## src/rtl/ctrl_pkg.sv

```systemverilog
// Shared encodings for the multicycle ARM control path: FSM states,
// instruction-class opcodes, ALU commands, datapath mux selects and
// condition codes.
package ctrl_pkg;

    typedef enum logic [3:0] {
        S_FETCH    = 4'd0,
        S_DECODE   = 4'd1,
        S_MEMADR   = 4'd2,
        S_MEMREAD  = 4'd3,
        S_MEMWB    = 4'd4,
        S_MEMWRITE = 4'd5,
        S_EXECUTER = 4'd6,
        S_EXECUTEI = 4'd7,
        S_ALUWB    = 4'd8,
        S_BRANCH   = 4'd9
    } state_t;

    // instruction[27:26]
    localparam logic [1:0] OP_DP  = 2'b00;
    localparam logic [1:0] OP_MEM = 2'b01;
    localparam logic [1:0] OP_BR  = 2'b10;

    // alu_ctl
    localparam logic [1:0] ALU_ADD = 2'b00;
    localparam logic [1:0] ALU_SUB = 2'b01;
    localparam logic [1:0] ALU_AND = 2'b10;
    localparam logic [1:0] ALU_ORR = 2'b11;

    // result_src
    localparam logic [1:0] RES_ALUOUT = 2'b00;
    localparam logic [1:0] RES_DATA   = 2'b01;
    localparam logic [1:0] RES_ALU    = 2'b10;

    // alu_src_b
    localparam logic [1:0] SRCB_WD   = 2'b00;
    localparam logic [1:0] SRCB_IMM  = 2'b01;
    localparam logic [1:0] SRCB_FOUR = 2'b10;

    // Data-processing cmd field, funct[4:1]
    localparam logic [3:0] CMD_AND = 4'b0000;
    localparam logic [3:0] CMD_SUB = 4'b0010;
    localparam logic [3:0] CMD_ADD = 4'b0100;
    localparam logic [3:0] CMD_CMP = 4'b1010;
    localparam logic [3:0] CMD_ORR = 4'b1100;

    // Condition codes, instruction[31:28]
    localparam logic [3:0] COND_EQ = 4'b0000;
    localparam logic [3:0] COND_NE = 4'b0001;
    localparam logic [3:0] COND_CS = 4'b0010;
    localparam logic [3:0] COND_CC = 4'b0011;
    localparam logic [3:0] COND_MI = 4'b0100;
    localparam logic [3:0] COND_PL = 4'b0101;
    localparam logic [3:0] COND_VS = 4'b0110;
    localparam logic [3:0] COND_VC = 4'b0111;
    localparam logic [3:0] COND_HI = 4'b1000;
    localparam logic [3:0] COND_LS = 4'b1001;
    localparam logic [3:0] COND_GE = 4'b1010;
    localparam logic [3:0] COND_LT = 4'b1011;
    localparam logic [3:0] COND_GT = 4'b1100;
    localparam logic [3:0] COND_LE = 4'b1101;
    localparam logic [3:0] COND_AL = 4'b1110;
    localparam logic [3:0] COND_NV = 4'b1111;

endpackage

```

## src/rtl/cond_unit.sv

```systemverilog
// NZCV flag register and per-instruction condition latch. The condition is
// evaluated against the registered flags while the FSM sits in DECODE and is
// frozen for the remainder of the instruction, so an instruction's own flag
// update never changes whether its writeback happens.
module cond_unit
    import ctrl_pkg::*;
(
    input  logic       clk,
    input  logic       rst_n,
    input  logic [3:0] cond,
    input  logic [3:0] alu_flags,
    input  logic       cond_latch,
    input  logic [1:0] flag_w,
    output logic [3:0] flags,
    output logic       cond_ex_q
);

    logic [3:0] flags_q;
    logic       cond_ex;
    logic       n_f, z_f, c_f, v_f;

    assign {n_f, z_f, c_f, v_f} = flags_q;

    // Evaluate the ARM condition field against the current flags.
    always_comb begin
        cond_ex = 1'b0;
        case (cond)
            COND_EQ: cond_ex = z_f;
            COND_NE: cond_ex = ~z_f;
            COND_CS: cond_ex = c_f;
            COND_CC: cond_ex = ~c_f;
            COND_MI: cond_ex = n_f;
            COND_PL: cond_ex = ~n_f;
            COND_VS: cond_ex = v_f;
            COND_VC: cond_ex = ~v_f;
            COND_HI: cond_ex = c_f & ~z_f;
            COND_LS: cond_ex = ~c_f | z_f;
            COND_GE: cond_ex = (n_f == v_f);
            COND_LT: cond_ex = (n_f != v_f);
            COND_GT: cond_ex = ~z_f & (n_f == v_f);
            COND_LE: cond_ex = z_f | (n_f != v_f);
            COND_AL: cond_ex = 1'b1;
            default: cond_ex = 1'b0;
        endcase
    end

    // Latch the condition at the end of DECODE; update NZ / CV when enabled.
    always_ff @(posedge clk or negedge rst_n) begin
        if (!rst_n) begin
            flags_q   <= 4'b0000;
            cond_ex_q <= 1'b0;
        end else begin
            if (cond_latch) begin
                cond_ex_q <= cond_ex;
            end
            if (flag_w[1] && cond_ex_q) begin
                flags_q[3:2] <= alu_flags[3:2];
            end
            if (flag_w[0] && cond_ex_q) begin
                flags_q[1:0] <= alu_flags[1:0];
            end
        end
    end

    assign flags = flags_q;

endmodule

```

## src/rtl/multicycle_controller.sv

```systemverilog
// Control FSM for the multicycle ARM datapath. Steps each instruction through
// fetch, decode and its class-specific execute/memory/writeback states, drives
// the shared-datapath mux selects and write strobes, and decodes the ALU
// command and flag-write enables. Write strobes are held low during reset so
// an instruction interrupted by reset leaves no further side effects.
module multicycle_controller
    import ctrl_pkg::*;
(
    input  logic       clk,
    input  logic       rst_n,
    input  logic [3:0] cond,
    input  logic [1:0] op,
    input  logic [5:0] funct,
    input  logic [3:0] rd,
    input  logic [3:0] alu_flags,
    output logic       pc_w,
    output logic       ir_w,
    output logic       reg_w,
    output logic       mem_w,
    output logic       adr_src,
    output logic       alu_src_a,
    output logic [1:0] alu_src_b,
    output logic [1:0] result_src,
    output logic [1:0] imm_src,
    output logic [1:0] reg_src,
    output logic [1:0] alu_ctl,
    output logic [3:0] flags
);

    state_t     state_q;
    state_t     state_d;
    logic       cond_ex_q;
    logic       cond_latch;
    logic [1:0] flag_w;
    logic [1:0] dp_ctl;
    logic       no_write;
    logic       rd_is_pc;
    logic       pc_w_raw, ir_w_raw, reg_w_raw, mem_w_raw;

    assign rd_is_pc = (rd == 4'd15);

    // State register.
    always_ff @(posedge clk or negedge rst_n) begin
        if (!rst_n) begin
            state_q <= S_FETCH;
        end else begin
            state_q <= state_d;
        end
    end

    // Next-state selection by instruction class.
    always_comb begin
        state_d = S_FETCH;
        case (state_q)
            S_FETCH:  state_d = S_DECODE;
            S_DECODE: begin
                case (op)
                    OP_MEM:  state_d = S_MEMADR;
                    OP_DP:   state_d = funct[5] ? S_EXECUTEI : S_EXECUTER;
                    OP_BR:   state_d = S_BRANCH;
                    default: state_d = S_FETCH;
                endcase
            end
            S_MEMADR:   state_d = funct[0] ? S_MEMREAD : S_MEMWRITE;
            S_MEMREAD:  state_d = S_MEMWB;
            S_EXECUTER: state_d = S_ALUWB;
            S_EXECUTEI: state_d = S_ALUWB;
            default:    state_d = S_FETCH;
        endcase
    end

    // Data-processing ALU command decode; unsupported commands add and discard.
    always_comb begin
        dp_ctl   = ALU_ADD;
        no_write = 1'b0;
        case (funct[4:1])
            CMD_ADD: dp_ctl = ALU_ADD;
            CMD_SUB: dp_ctl = ALU_SUB;
            CMD_AND: dp_ctl = ALU_AND;
            CMD_ORR: dp_ctl = ALU_ORR;
            CMD_CMP: begin
                dp_ctl   = ALU_SUB;
                no_write = 1'b1;
            end
            default: begin
                dp_ctl   = ALU_ADD;
                no_write = 1'b1;
            end
        endcase
    end

    // Per-state datapath controls and ungated write strobes.
    always_comb begin
        pc_w_raw   = 1'b0;
        ir_w_raw   = 1'b0;
        reg_w_raw  = 1'b0;
        mem_w_raw  = 1'b0;
        adr_src    = 1'b0;
        alu_src_a  = 1'b0;
        alu_src_b  = SRCB_WD;
        result_src = RES_ALUOUT;
        alu_ctl    = ALU_ADD;
        cond_latch = 1'b0;
        flag_w     = 2'b00;
        case (state_q)
            S_FETCH: begin
                ir_w_raw   = 1'b1;
                pc_w_raw   = 1'b1;
                alu_src_a  = 1'b1;
                alu_src_b  = SRCB_FOUR;
                result_src = RES_ALU;
            end
            S_DECODE: begin
                alu_src_a  = 1'b1;
                alu_src_b  = SRCB_FOUR;
                result_src = RES_ALU;
                cond_latch = 1'b1;
            end
            S_MEMADR: begin
                alu_src_b = SRCB_IMM;
                alu_ctl   = funct[3] ? ALU_ADD : ALU_SUB;
            end
            S_MEMREAD: begin
                adr_src = 1'b1;
            end
            S_MEMWRITE: begin
                adr_src   = 1'b1;
                mem_w_raw = cond_ex_q;
            end
            S_MEMWB: begin
                result_src = RES_DATA;
                reg_w_raw  = cond_ex_q;
                pc_w_raw   = cond_ex_q & rd_is_pc;
            end
            S_EXECUTER, S_EXECUTEI: begin
                alu_src_b = (state_q == S_EXECUTEI) ? SRCB_IMM : SRCB_WD;
                alu_ctl   = dp_ctl;
                flag_w[1] = funct[0];
                flag_w[0] = funct[0] & ((dp_ctl == ALU_ADD) | (dp_ctl == ALU_SUB));
            end
            S_ALUWB: begin
                result_src = RES_ALUOUT;
                reg_w_raw  = cond_ex_q & ~no_write;
                pc_w_raw   = cond_ex_q & ~no_write & rd_is_pc;
            end
            S_BRANCH: begin
                alu_src_b  = SRCB_IMM;
                result_src = RES_ALU;
                pc_w_raw   = cond_ex_q;
            end
            default: begin
                pc_w_raw = 1'b0;
            end
        endcase
    end

    // Strobes are suppressed for as long as reset is held.
    assign pc_w  = pc_w_raw  & rst_n;
    assign ir_w  = ir_w_raw  & rst_n;
    assign reg_w = reg_w_raw & rst_n;
    assign mem_w = mem_w_raw & rst_n;

    assign imm_src = op;
    assign reg_src = {(op == OP_MEM), (op == OP_BR)};

    cond_unit u_cond_unit (
        .clk        (clk),
        .rst_n      (rst_n),
        .cond       (cond),
        .alu_flags  (alu_flags),
        .cond_latch (cond_latch),
        .flag_w     (flag_w),
        .flags      (flags),
        .cond_ex_q  (cond_ex_q)
    );

endmodule

```

## config.mk

```make
export PLATFORM = asap7
export DESIGN_NAME = multicycle_controller
export DESIGN_NICKNAME = d
export VERILOG_FILES = /design/src/rtl/ctrl_pkg.sv /design/src/rtl/cond_unit.sv /design/src/rtl/multicycle_controller.sv
export SDC_FILE = /design/constraint.sdc
export NUM_CORES = 1
export LEC_CHECK = 0
export BUFFER_PORTS_ARGS = -buffer_cell BUFx2_ASAP7_75t_R
export CAP_MARGIN = 20
export CORE_MARGIN = 1
export CORE_UTILIZATION = 49
export CORNER = WC
export DETAILED_ROUTE_END_ITERATION = 8
export PLACE_DENSITY = 0.81
export SYNTH_ARGS = -nofsm -noshare
export SYNTH_HDL_FRONTEND = slang
export SYNTH_SLANG_ARGS = --single-unit
```

## constraint.sdc

```tcl
# times in ps, capacitances in fF
create_clock -name clk -period 495 [get_ports clk]
set_clock_uncertainty 20 [all_clocks]
set_input_delay 0 -clock clk [delete_from_list [all_inputs] [get_ports clk]]
set_output_delay 0 -clock clk [all_outputs]
set_load 0.5 [all_outputs]
```

* Yosys cells after proc, flatten, opt, wreduce, memory -nomap -nowiden
Index checks and enable logic that the tools add are counted.
** Storage, ports and cells
- Register bits after elaboration :: 9
- Bits of input ports :: 22
- Output and inout bits :: 20
- Word-level logic and storage cells :: 87
** Operators by class
- Eq/ne operators :: 33
- Multiplexer cells :: 19
- Bitwise operators :: 17
- Reductions and logical operators :: 14
** Operators with widths (number)
- $eq 4x4->1 const B :: 12
- $eq 4x3->1 const B :: 9
- $eq 4x2->1 const B :: 5
- $pmux 4 s5 :: 1
- $pmux 1 s15 :: 1
- $logic_not 4->1 :: 3
- $pmux 2 s3 :: 2
- $pmux 4 s3 :: 1
- $and 1x1->1 :: 10
- $reduce_or 2->1 :: 5
- $eq 4x1->1 const B :: 2
- $mux 1 :: 8
- $pmux 2 s2 :: 2
- $eq 2x1->1 const B :: 2
- $logic_not 2->1 :: 2
- $not 1->1 :: 4
- $pmux 1 s4 :: 1
- $reduce_or 4->1 :: 1
- $mux 3 :: 1
- $or 1x1->1 :: 3
- $reduce_or 3->1 :: 1
- $eq 2x2->1 const B :: 1
- $logic_and 1x1->1 :: 2
- $mux 2 :: 1
- 3 further kinds :: 3

* Logic depth before layout (Yosys ltp)
Gate-level depths: netlist of run 1.
- Word-level depth :: 8
- Depth in mapped cells :: 7
- Gate-level depth less buffers :: 5

* Modules after synthesis
From an unflattened synthesis of run 1, not the netlist that was laid out.
** Unflattened totals
- Cell total of the unflattened synthesis :: 128
- Area, all modules :: 14.259 sq um
** Modules (own cells, without submodules)
- multicycle_controller :: times used 1, cells each 76, area an instance 8.121 sq um, sequential area each 1.516 sq um
- cond_unit :: times used 1, cells each 52, area an instance 6.138 sq um, sequential area each 1.895 sq um

* Least setup slack after synthesis of run 1
Ideal clock, no wire load.
- Path kind :: reg-to-reg
- Start point :: reg u_cond_unit.flags_q[0], in the netlist u_cond_unit.flags[0]
- End point :: reg u_cond_unit.cond_ex_q
- Library setup time :: 10.9 ps
- Arrival :: 358.7 ps
- Data required time :: 464.1 ps
- Setup slack :: 105.4 ps
- Stages on the path, launching flop included :: 7
- Path buffers :: 1
- Clock period less this slack :: 389.6 ps
- Path through :: DFFASRHQNx1 -> AND2x2 -> AO21x1 -> AO32x1 -> OR4x1 -> AO32x1 -> BUFx3
** Between the ends
- Word-level cells in the longest chain between the ends :: 3
- Elaborated cells on any way between the ends :: 6
- Classes of those cells :: eq/ne (2); mux (1); bitwise (3)
** Ends and longest elaborated chain
- from (decl) :: line cond_unit.sv:18 : logic [3:0] flags_q;
- from (signal assigned) :: line cond_unit.sv:60 : flags_q[1:0] <= alu_flags[1:0];
- $ne 1x1->1 or $eq 1x1->1 (tied branches)
- $or 1x1->1 or $and 1x1->1 (tied branches) :: line cond_unit.sv:41, cond_unit.sv:40
- $pmux 1 s15 (*) :: line cond_unit.sv:27 : case (cond)
- to (signal assigned) :: line cond_unit.sv:54 : cond_ex_q <= cond_ex;
- to (decl) :: line cond_unit.sv:15 : output logic cond_ex_q
Mark *: on every way between the ends. The rest lies on a longest branch, timed or not.
A chain may end at the register's enable or synchronous reset.

* Worst setup path in the final report of run 1
- Start point :: reg state_q[2]
- End point :: out pc_w
** Between the ends
- Word-level cells in the longest chain between the ends :: 3
- Elaborated cells on any way between the ends :: 6
- Classes of those cells :: eq/ne (3); mux (1); bitwise (1); reduce/logical (1)
** Ends and longest elaborated chain
- from (decl) :: line multicycle_controller.sv:30 : state_t state_q;
- from (signal assigned) :: line multicycle_controller.sv:47 : state_q <= state_d;
- $eq 4x4->1, or another cell as far along :: line multicycle_controller.sv:105 : case (state_q)
- $pmux 1 s4 (*) :: line multicycle_controller.sv:105
- $and 1x1->1 (*) :: line multicycle_controller.sv:158 : assign pc_w = pc_w_raw & rst_n;
- to (decl) :: line multicycle_controller.sv:16 : output logic pc_w,
Marked as above.

==> results of run 1 <==
## synthesized netlist by cell type, drive strengths merged
| cell | number |
|---|---|
| AO22 | 2 |
| DFFASRHQN | 9 |
| OA211 | 5 |
| OA21 | 4 |
| NAND2 | 6 |
| XNOR2 | 2 |
| TIEHI | 1 |
| AO221 | 1 |
| AO21 | 9 |
| OR2 | 1 |
| INV | 20 |
| AO32 | 4 |
| AND2 | 11 |
| BUF | 13 |
| NOR2 | 1 |
| OR5 | 1 |
| NAND3 | 1 |
| OR4 | 2 |
| AND3 | 13 |
| OR3 | 4 |
| XOR2 | 1 |
| OAI22 | 1 |
| AND4 | 6 |
| AOI21 | 1 |
## flip-flops by register name, indices dropped and copies added, names as in the netlist
signal and count:
state_q 4, u_cond_unit.cond_ex_q 1, u_cond_unit.flags 4
## cell usage in the layout (no fill, tap or decap), drive strengths merged
cell	Yosys	routed
OA21	4	4
XNOR2	2	2
AO32	4	4
OR2	1	1
AND3	13	13
AOI21	1	1
AO21	9	9
INV	20	20
AO22	2	2
NOR2	1	1
OR5	1	1
OAI22	1	1
OR3	4	4
TIEHI	1	9
NAND3	1	1
DFFASRHQN	9	9
AO221	1	1
OR4	2	2
NAND2	6	6
AND2	11	11
AND4	6	6
BUF	13	66
OA211	5	5
XOR2	1	1
## kinds of logic after synthesis
kind of cell              after synthesis  share of synthesized area
xor gates and xnor gates                3                     0.0370
AOI/OAI and AO/OA                      27                      0.224
DFF                                     9                      0.262
other                                   1                    0.00336
buffers and inverters                  33                      0.148
and+or+nand+nor                        46                      0.326
## tightest hold or removal path, cell delays in order
cell	delay (ps)
BUFx2	28
OR3x1	28
NAND3x1	15
AO32x1	34
## layout make-up
type / count / area (µm²)
tie: 9 / 0.394
inverter: 20 / 0.875
sequential: 9 / 3.41
clock buffer: 4 / 0.423
multi-input combinational: 76 / 7.64
timing repair buffer: 62 / 4.52
fill: 134 / 6.36
tap: 36 / 1.05
## per-layer routing
layer / global-route usage / wire length (µm) / part of all wire
M7: 0 / 0 / 0
M6: 0 / 0 / 0
M5: 0.0228 / 17 / 0.056
M4: 0.0405 / 35 / 0.12
M3: 0.154 / 147 / 0.49
M2: 0.151 / 102 / 0.34
## per-stage QoR
| step | hold WS (ps) | instances | area [µm²] |
|---|---|---|---|
| 2_1_floorplan | -48.2 | 127 | 13.4 |
| 6_report | 3.36 | 216 | 18.3 |
| 5_1_grt | 3.33 | 216 | 18.3 |
| 3_5_place_dp | -9.81 | 193 | 16.5 |
| 3_3_place_gp | -10.0 | 193 | 16.5 |
| 4_1_cts | 2.33 | 216 | 18.3 |
## how the worst min path moves through the flow
| stage | start | to | slack [ps] | cells after the start |
|---|---|---|---|---|
| 3_3_place_gp | rst_n | u_cond_unit.cond_ex_q$_DFFE_PN0P_ | -10 | 1 |
| 3_5_place_dp | rst_n | state_q[0]$_DFF_PN0_ | -10 | 1 |
| 6_report | cond[2] | u_cond_unit.cond_ex_q$_DFFE_PN0P_ | 3 | 4 |
| 4_1_cts | cond[2] | u_cond_unit.cond_ex_q$_DFFE_PN0P_ | 2 | 4 |
| 5_1_grt | alu_flags[2] | u_cond_unit.flags[2]$_DFFE_PN0P_ | 3 | 4 |
| 2_1_floorplan | rst_n | state_q[0]$_DFF_PN0_ | -48 | 0 |
## where the power goes
group | switching [W] | internal, W | total, W
clock network | 0.00000624 | 0.0000114 | 0.0000177
logic | 0.0000319 | 0.0000487 | 0.0000807
registers | 0.0000116 | 0.0000273 | 0.0000390
total | 0.0000498 | 0.0000874 | 0.000137
==> results_dict.tcl, run 1 <==
set metrics [dict create \
    clk_path_buf_depth 2 \
    ys_seq_elements 9 \
    startpoint "state_q[2]$_DFF_PN0_" \
    area_growth_pct 40.6 \
    groute.usage.overall 0.0754 \
    min_period_ps 446 \
    drive_above_1_share 0.500 \
    synth_warnings 1 \
    status "complete, no violations" \
    path_depth 6 \
    synth_top_area_frac 0.262 \
    netlist_instances 119 \
    fmax_mhz 2240 \
    worst_slack_ps 49.3 \
    synth_top_area_cell "DFFASRHQNx1" \
    drt_first_pass_iters 2 \
    rsz0062_at_grt "no" \
    ios 42 \
    drc 0 \
    syn_avg_cell_area_um2 0.109 \
    rows 18 \
    total_power_w 0.000137 \
    cts_hold_buf 19 \
    slew_viol_final 0 \
    crit_buf_inv 2 \
    grt_pass1_wl_um 507 \
    r2r-start "state_q[1]$_DFF_PN0_" \
    slowest_delay_ps 125 \
    yosysSeqAreaShare 0.262 \
    fin_setup_tns_ps 0 \
    worstPathRequired_ps 475 \
    pre_cts_slack_ps 97.6 \
    port-buffer-count 41 \
    ir_worst_vdd_mv 3.94 \
    grt_pass1_vias 1306 \
    crit_type "reg2out" \
    core_area_um2 24.7 \
    fp.dieW_um 7.15 \
    reg2reg_depth 4 \
    layout.nets 203 \
    dieArea_um2 51.2 \
    syn_area_um2 13.0 \
    finalCoreUtilization 0.742 \
    synth_area_leaders "DFFASRHQNx1 26%, AND3x1 8.7%, AND2x2 7.4%" \
    grt_max_degree 11 \
    ant_nets 0 \
    r2r_slack_ps 91 \
    htree_levels 1 \
    cp_slowest_cell "DFFASRHQNx1" \
    synth.distinct_cells 27 \
    place_congestion 0.505 \
    finalHoldViolCount 0 \
    ctsResizeCount 0 \
    cp_max_fo 8 \
    overflow 0 \
    path_clk_slew_ps 28 \
    crit_arrival_ps 426 \
    slew_headroom 0.651 \
    clkLatencyLatePin_ps 59 \
    hp-class "in2reg" \
    cp_cell_sequence "BUFx2 -> AND2x2 -> AO221x1 -> AO32x1 -> AND2x2 -> BUFx2" \
    worst_setup_path_end_kind "output pin" \
    dp_hpwl_um 227 \
    die_h_um 7.15 \
    crit_family "flip-flops" \
    cts_tree "done" \
    vias_per_cell 5.77 \
    cts_buffers 3 \
    setup_violations 0 \
    drtIter0Drc 37 \
    n_antenna_cell 0 \
    wl_per_cell_um 1.39 \
    drv_cap 0 \
    endpoint "pc_w" \
    wirelength_um 301 \
    cp-start-kind "register" \
    clock_sinks 9 \
    tightest_slew_ps 112 \
    cts_setup_buffers 0 \
    fin_crit_sh 0.900 \
    r2r_end "u_cond_unit.flags[1]$_DFFE_PN0P_" \
    p_per_area_nw_per_um2 7500 \
    root_buffer "BUFx2" \
    num_vias 1246 \
    initial_core_util 0.528 \
    leakagePower_nw 198 \
]
(Power assumes the default switching activity.)
==> run 2: changes to the inputs <==
Settings changed: ABC_AREA set to 1, CORE_UTILIZATION 49 to 50.
==> run 2 against run 1 <==
Sequential cell count stayed put. Sequential share of layout area is 1.4 points lower. Clock power is 31% lower. Routed wire length is 0.33% higher. Critical path type unchanged. Maximum frequency is 5.6% higher. Register-to-register slack better by 15 ps. Setup slack better by 24 ps. Synthesized cell count is 5.9% higher. Global-route usage hardly changed. Worst hold slack worse by 2.2 ps. First-iteration DRC count is 16% higher.
==> results_dict.tcl, run 2 <==
set metrics [dict create \
    ys_top_cells_by_count "17 x INVx1, 15 x NAND2x1, 11 x AOI21x1" \
    wirelength_um 302 \
    leakagePower_nw 216 \
    drc 0 \
    htree_levels 1 \
    drt_first_pass_iters 3 \
    ys_seq_elements 9 \
    root_buffer "BUFx2" \
    die_h_um 7.29 \
    min_period_ps 422 \
    min_from "alu_flags[1]" \
    grt_max_degree 10 \
    drive_above_1_share 0.480 \
    fin_crit_sh 0.853 \
    layout.nets 219 \
    tightest_slew_ps 119 \
    synth_area_leaders "DFFASRHQNx1 24%, NAND2x1 9.4%, AOI21x1 9.2%" \
    overflow 0 \
    dp_hpwl_um 241 \
    syn_area_um2 14.0 \
    fin_setup_tns_ps 0 \
    place_inst 203 \
    fp.dieW_um 7.29 \
    worstPathRequired_ps 475 \
    wl_per_cell_um 1.29 \
    crit_type "reg2out" \
    yosysMostFrequentCell "INVx1" \
    area_growth_pct 42.1 \
    holdPathEnd "u_cond_unit.flags[1]$_DFFE_PN0P_" \
    r2r_slack_ps 106 \
    drv_cap 0 \
    n_antenna_cell 0 \
    core_area_um2 26.9 \
    finalHoldViolCount 0 \
    async_reset_ff_frac 1.00 \
    groute.usage.overall 0.0756 \
    vias_per_cell 5.38 \
    p_per_area_nw_per_um2 7390 \
    synth.distinct_cells 27 \
    finalCoreUtilization 0.738 \
    reg2reg_depth 6 \
    clk_path_buf_depth 2 \
    clock_sinks 9 \
    initial_core_util 0.520 \
    status "complete, no violations" \
    synth_top_area_frac 0.244 \
    rsz0062_at_grt "no" \
    cp_max_fo 7 \
    place_congestion 0.467 \
    grt_pass1_wl_um 514 \
    slew_headroom 0.629 \
    rows 19 \
    fmax_mhz 2370 \
    grt_pass1_vias 1319 \
    clkLatencyLatePin_ps 58 \
    path_clk_slew_ps 27 \
    fillers 143 \
    hold_depth 5 \
    mostFrequentLayoutCells "72 x BUFx2, 17 x INVx1, 15 x NAND2x1, 11 x AOI21x1, 10 x NOR2x1" \
    r2r_end "u_cond_unit.cond_ex_q$_DFFE_PN0P_" \
    worst_setup_path_end_kind "output pin" \
    ctsResizeCount 0 \
    yosysSeqAreaShare 0.244 \
    yosys_most_used_dff "DFFASRHQNx1" \
    dieArea_um2 53.1 \
    cp-start-kind "register" \
    cts_tree "done" \
    num_vias 1260 \
    ios 42 \
    synth_warnings 1 \
    port-buffer-count 41 \
    cts_buffers 3 \
    slew_viol_final 0 \
    mostFrequentLayoutCell "BUFx2" \
    hp-class "in2reg" \
    netlist_instances 126 \
    drtIter0Drc 43 \
    synth_top_area_cell "DFFASRHQNx1" \
    r2r-start "state_q[2]$_DFF_PN0_" \
    cts_setup_buffers 0 \
    syn_avg_cell_area_um2 0.111 \
    final_cell_count_no_fill 234 \
    ir_worst_vdd_mv 4.40 \
    setup_violations 0 \
    crit_arrival_ps 402 \
    ant_nets 0 \
]
## run 2: how the worst max path moves through the flow
stage / slack [ps] / from / cells after the start / end
2_1_floorplan: 161 / state_q[3]$_DFF_PN0_ / 5 / u_cond_unit.flags[0]$_DFFE_PN0P_
5_1_grt: 56 / state_q[3]$_DFF_PN0_ / 8 / pc_w
3_3_place_gp: 143 / state_q[2]$_DFF_PN0_ / 5 / u_cond_unit.cond_ex_q$_DFFE_PN0P_
3_5_place_dp: 138 / state_q[2]$_DFF_PN0_ / 6 / u_cond_unit.flags[1]$_DFFE_PN0P_
4_1_cts: 72 / state_q[2]$_DFF_PN0_ / 7 / pc_w
6_report: 73 / state_q[2]$_DFF_PN0_ / 7 / pc_w
## run 2: area by class of cell
cell class / instances / area [µm²] / share of cell area
tie: 9 / 0.394 / 0.0198
timing repair buffer: 68 / 4.96 / 0.250
inverter: 24 / 1.20 / 0.0602
clock buffer: 4 / 0.292 / 0.0147
sequential: 9 / 3.41 / 0.172
multi-input combinational: 82 / 8.49 / 0.428
tap: 38 / 1.11 / 0.0558
## run 2: what timing repair did
action                                  4_1_cts  5_1_grt
endpoints found under the hold margin        18        0
hold buffers                                 27        0
endpoints found under the setup margin        0        0
## run 2: metrics by stage
| step | setup slack (ps) | total power, W | hold slack, ps | cell area (µm²) |
|---|---|---|---|---|
| 2_1_floorplan | 161 | 0.000108 | -48.2 | 14.3 |
| 3_3_place_gp | 143 | 0.000125 | -10.8 | 17.6 |
| 3_5_place_dp | 138 | 0.000126 | -10.4 | 17.6 |
| 4_1_cts | 72.1 | 0.000147 | 0.719 | 19.8 |
| 5_1_grt | 56.3 | 0.000154 | 1.92 | 19.8 |
| 6_report | 72.8 | 0.000147 | 1.13 | 19.8 |
## run 2: where the power goes
group	switching, W	internal [W]
Combinational	0.0000449	0.0000506
Clock	0.00000590	0.00000634
Sequential	0.0000114	0.0000272
Total	0.0000622	0.0000841
## run 2: per-layer routing
layer / vias up / global-route usage / wire (µm)
M7: - / 0 / 0
M6: 0 / 0 / 0
M5: 0 / 0.0365 / 20
M4: 26 / 0.0252 / 30
M3: 70 / 0.164 / 148
M2: 635 / 0.142 / 102
M1: 529 / - / -
## run 2: cell families after synthesis
logic type	count (synthesis)	share of synthesized area
other	1	0.00313
and+or+nand+nor	50	0.347
xor gates and xnor gates	2	0.0230
AOI/OAI and AO/OA	30	0.238
DFF	9	0.244
buffers and inverters	34	0.145
## run 2: worst max-delay path: stages (launching register included)
cell and delay [ps]:
DFFASRHQNx1 135, NOR2x1 53, NAND2x1 38, NAND2x1 21
AND2x2 34, AOI21x1 18, OAI21x1 16, BUFx2 29
==> run 3: changes to the inputs <==
Settings changed: ABC_AREA 1 to not set, CORE_MARGIN 1 to 2, SYNTH_HIERARCHICAL set to 1, SYNTH_MINIMUM_KEEP_SIZE set to 0.
==> run 3 against run 2 <==
The flow now finishes with violations (negative hold slack). Synthesized area is 2.1% higher. Worst hold slack got worse by 2.6 ps. Sequential share of layout area is 0.86 points higher. Via count grew 2.3%. Final cell count fell by 5.6%. First-iteration DRC count decreased by 16%. Die area is 64% higher. Core utilization is 3.5 points lower. Non-clock buffer count is 9 lower. Largest cell class unchanged. Largest power group unchanged. Highest routed layer unchanged.
==> results_dict.tcl, run 3 <==
set metrics [dict create \
    violations "negative hold slack" \
    multi_input_area_um2 8.46 \
    grt_pass1_vias 1238 \
    layout.nets 206 \
    mostFrequentLayoutCell "BUFx2" \
    num_vias 1289 \
    ctsResizeCount 0 \
    drtIter0Drc 36 \
    crit_type "reg2out" \
    clock_sinks 9 \
    cts_tree "done" \
    netlist_instances 128 \
    fin_setup_tns_ps 0 \
    n_antenna_cell 0 \
    holdWs_ps -1.49 \
    slew_viol_final 0 \
    r2r-start "state_q[3]$_DFF_PN0_" \
    async_reset_ff_frac 1.00 \
    status "complete, but fails checks" \
    clkLatencyLatePin_ps 58 \
    r2r_slack_ps 107 \
    p_seq_frac 0.254 \
    synth_top_area_frac 0.239 \
    groute.usage.overall 0.0494 \
    yosys_most_used_dff "DFFASRHQNx1" \
    fin_crit_sh 0.890 \
    yosysSeqAreaShare 0.239 \
    pwr-share-comb 0.666 \
    wl_per_cell_um 1.61 \
    rsz0062_at_grt "no" \
    dp_hpwl_um 302 \
    synth_top_area_cell "DFFASRHQNx1" \
    worst_setup_path_end_kind "output pin" \
    switchingPower_w 0.0000585 \
    worstPathRequired_ps 475 \
    clk_path_buf_depth 2 \
    grt_max_degree 15 \
    overflow 0 \
    ys_seq_elements 9 \
    fmax_mhz 2270 \
    core_area_um2 26.9 \
    finalHoldViolCount 4 \
    p_clk_frac 0.081 \
    seqCellArea_um2 3.41 \
    cp-start-kind "register" \
    slew_headroom 0.535 \
    initial_core_util 0.531 \
    vias_per_cell 5.83 \
    fp.dieW_um 9.34 \
    synth_area_leaders "DFFASRHQNx1 24%, AND2x2 8.0%, AND3x1 8.0%" \
    p_int_w 0.0000957 \
    ios 42 \
    cp_cell_sequence "BUFx2 -> AND2x2 -> AND5x1 -> AO221x1 -> OA211x2 -> BUFx2" \
    htree_levels 1 \
    pre_cts_slack_ps 108 \
    cts_buffers 3 \
    syn_area_um2 14.3 \
    leakagePower_nw 207 \
    path_clk_slew_ps 30 \
    mostFrequentLayoutCells "63 x BUFx2, 20 x INVx1, 13 x AND3x1, 13 x AO21x1, 13 x AND2x2" \
    drive_above_1_share 0.536 \
    min_period_ps 441 \
    startpoint "state_q[1]$_DFF_PN0_" \
    die_h_um 9.34 \
    root_buffer "BUFx2" \
    fillers 160 \
    port-buffer-count 41 \
    tightest_slew_ps 149 \
    p_sw_frac 0.379 \
    dieArea_um2 87.2 \
    hp-class "in2async" \
    ir_worst_vdd_mv 4.44 \
    ant_nets 0 \
    synth_warnings 33 \
    crit_arrival_ps 421 \
    cp_max_fo 10 \
    setup_violations 0 \
    syn_avg_cell_area_um2 0.111 \
    cp_slowest_cell "DFFASRHQNx1" \
    wirelength_um 355 \
    slowest_delay_ps 96 \
    crit_top_cell "BUFx2" \
    p_per_area_nw_per_um2 8170 \
    ys_top_cells_by_count "20 x INVx1, 13 x AND2x2, 13 x AND3x1, 13 x AO21x1, 10 x BUFx2" \
    grt_pass1_wl_um 567 \
    r2r_end "u_cond_unit/flags[0]$_DFFE_PN0P_" \
    worst_slack_ps 54.5 \
    drt_first_pass_iters 2 \
    rows 19 \
    area_growth_pct 32.5 \
    yosysMostFrequentCell "INVx1" \
    cts_hold_buf 16 \
    synth.distinct_cells 30 \
    drv_cap 0 \
    place_congestion 0.506 \
    reg2reg_depth 5 \
    drc 0 \
    cts_setup_buffers 0 \
]
run 3: cell types whose count changed after synthesis, moves of 5 or more:
cell and change:
OAI21x1 -8, OA21x2 +6, AND2x2 +7, AOI21x1 -10, NAND2x1 -13, AND3x1 +5, AO21x1 +7
run 3: power groups by stage:
stage               clock (W)  combinational, W  sequential (W)
global placement            0         0.0000993       0.0000393
floorplan                   0         0.0000917       0.0000358
detailed placement          0          0.000101       0.0000396
finish              0.0000124          0.000103       0.0000391
global route        0.0000127          0.000108       0.0000400
CTS                 0.0000123          0.000104       0.0000392
run 3: critical path: cells and delay by family (launching register included):
kind	cells	cell delay [ps]
simple gates	2	85
flops	1	96
compound gates	2	95
buf+inv	2	87
run 3: worst max path at each step:
stage                                             to  cells after the start
floorplan           u_cond_unit/flags[0]$_DFFE_PN0P_                      6
global placement    u_cond_unit/flags[1]$_DFFE_PN0P_                      4
detailed placement  u_cond_unit/flags[0]$_DFFE_PN0P_                      4
CTS                                             pc_w                      6
global route                                    pc_w                      6
finish                                          pc_w                      6
run 3: stage by stage:
step	power (W)	std cells	cell area, µm²	utilization
4_1_cts	0.000155	221	18.9	0.703
5_1_grt	0.000161	221	18.9	0.703
2_1_floorplan	0.000127	135	14.6	-
3_3_place_gp	0.000139	201	17.4	0.649
6_report	0.000154	221	18.9	0.703
3_5_place_dp	0.000140	201	17.4	0.649
run 3: routing by layer:
layer  up-vias  global-route usage  wire length (µm)
M1         520                   -                 -
M2         670              0.0860               117
M3          75               0.110               182
M4          24              0.0208                35
M5           0              0.0225                20
M6           0                   0                 0
M7           -                   0                 0
run 3: cell type report:
class | count | share of cell area
Inverter | 21 | 0.0494
Clock buffer | 4 | 0.0154
Timing Repair Buffer | 59 | 0.228
Sequential cell | 9 | 0.181
Multi-Input combinational cell | 81 | 0.448
Tie cell | 9 | 0.0208
Tap cell | 38 | 0.0586
run 3: logic make-up after synthesis:
logic type,Yosys count,synth area share
buffers and inverters,36,0.162
and+or+nand+nor,44,0.290
DFF,9,0.239
AOI/OAI and AO/OA,32,0.246
other,2,0.00613
xor gates and xnor gates,5,0.0562
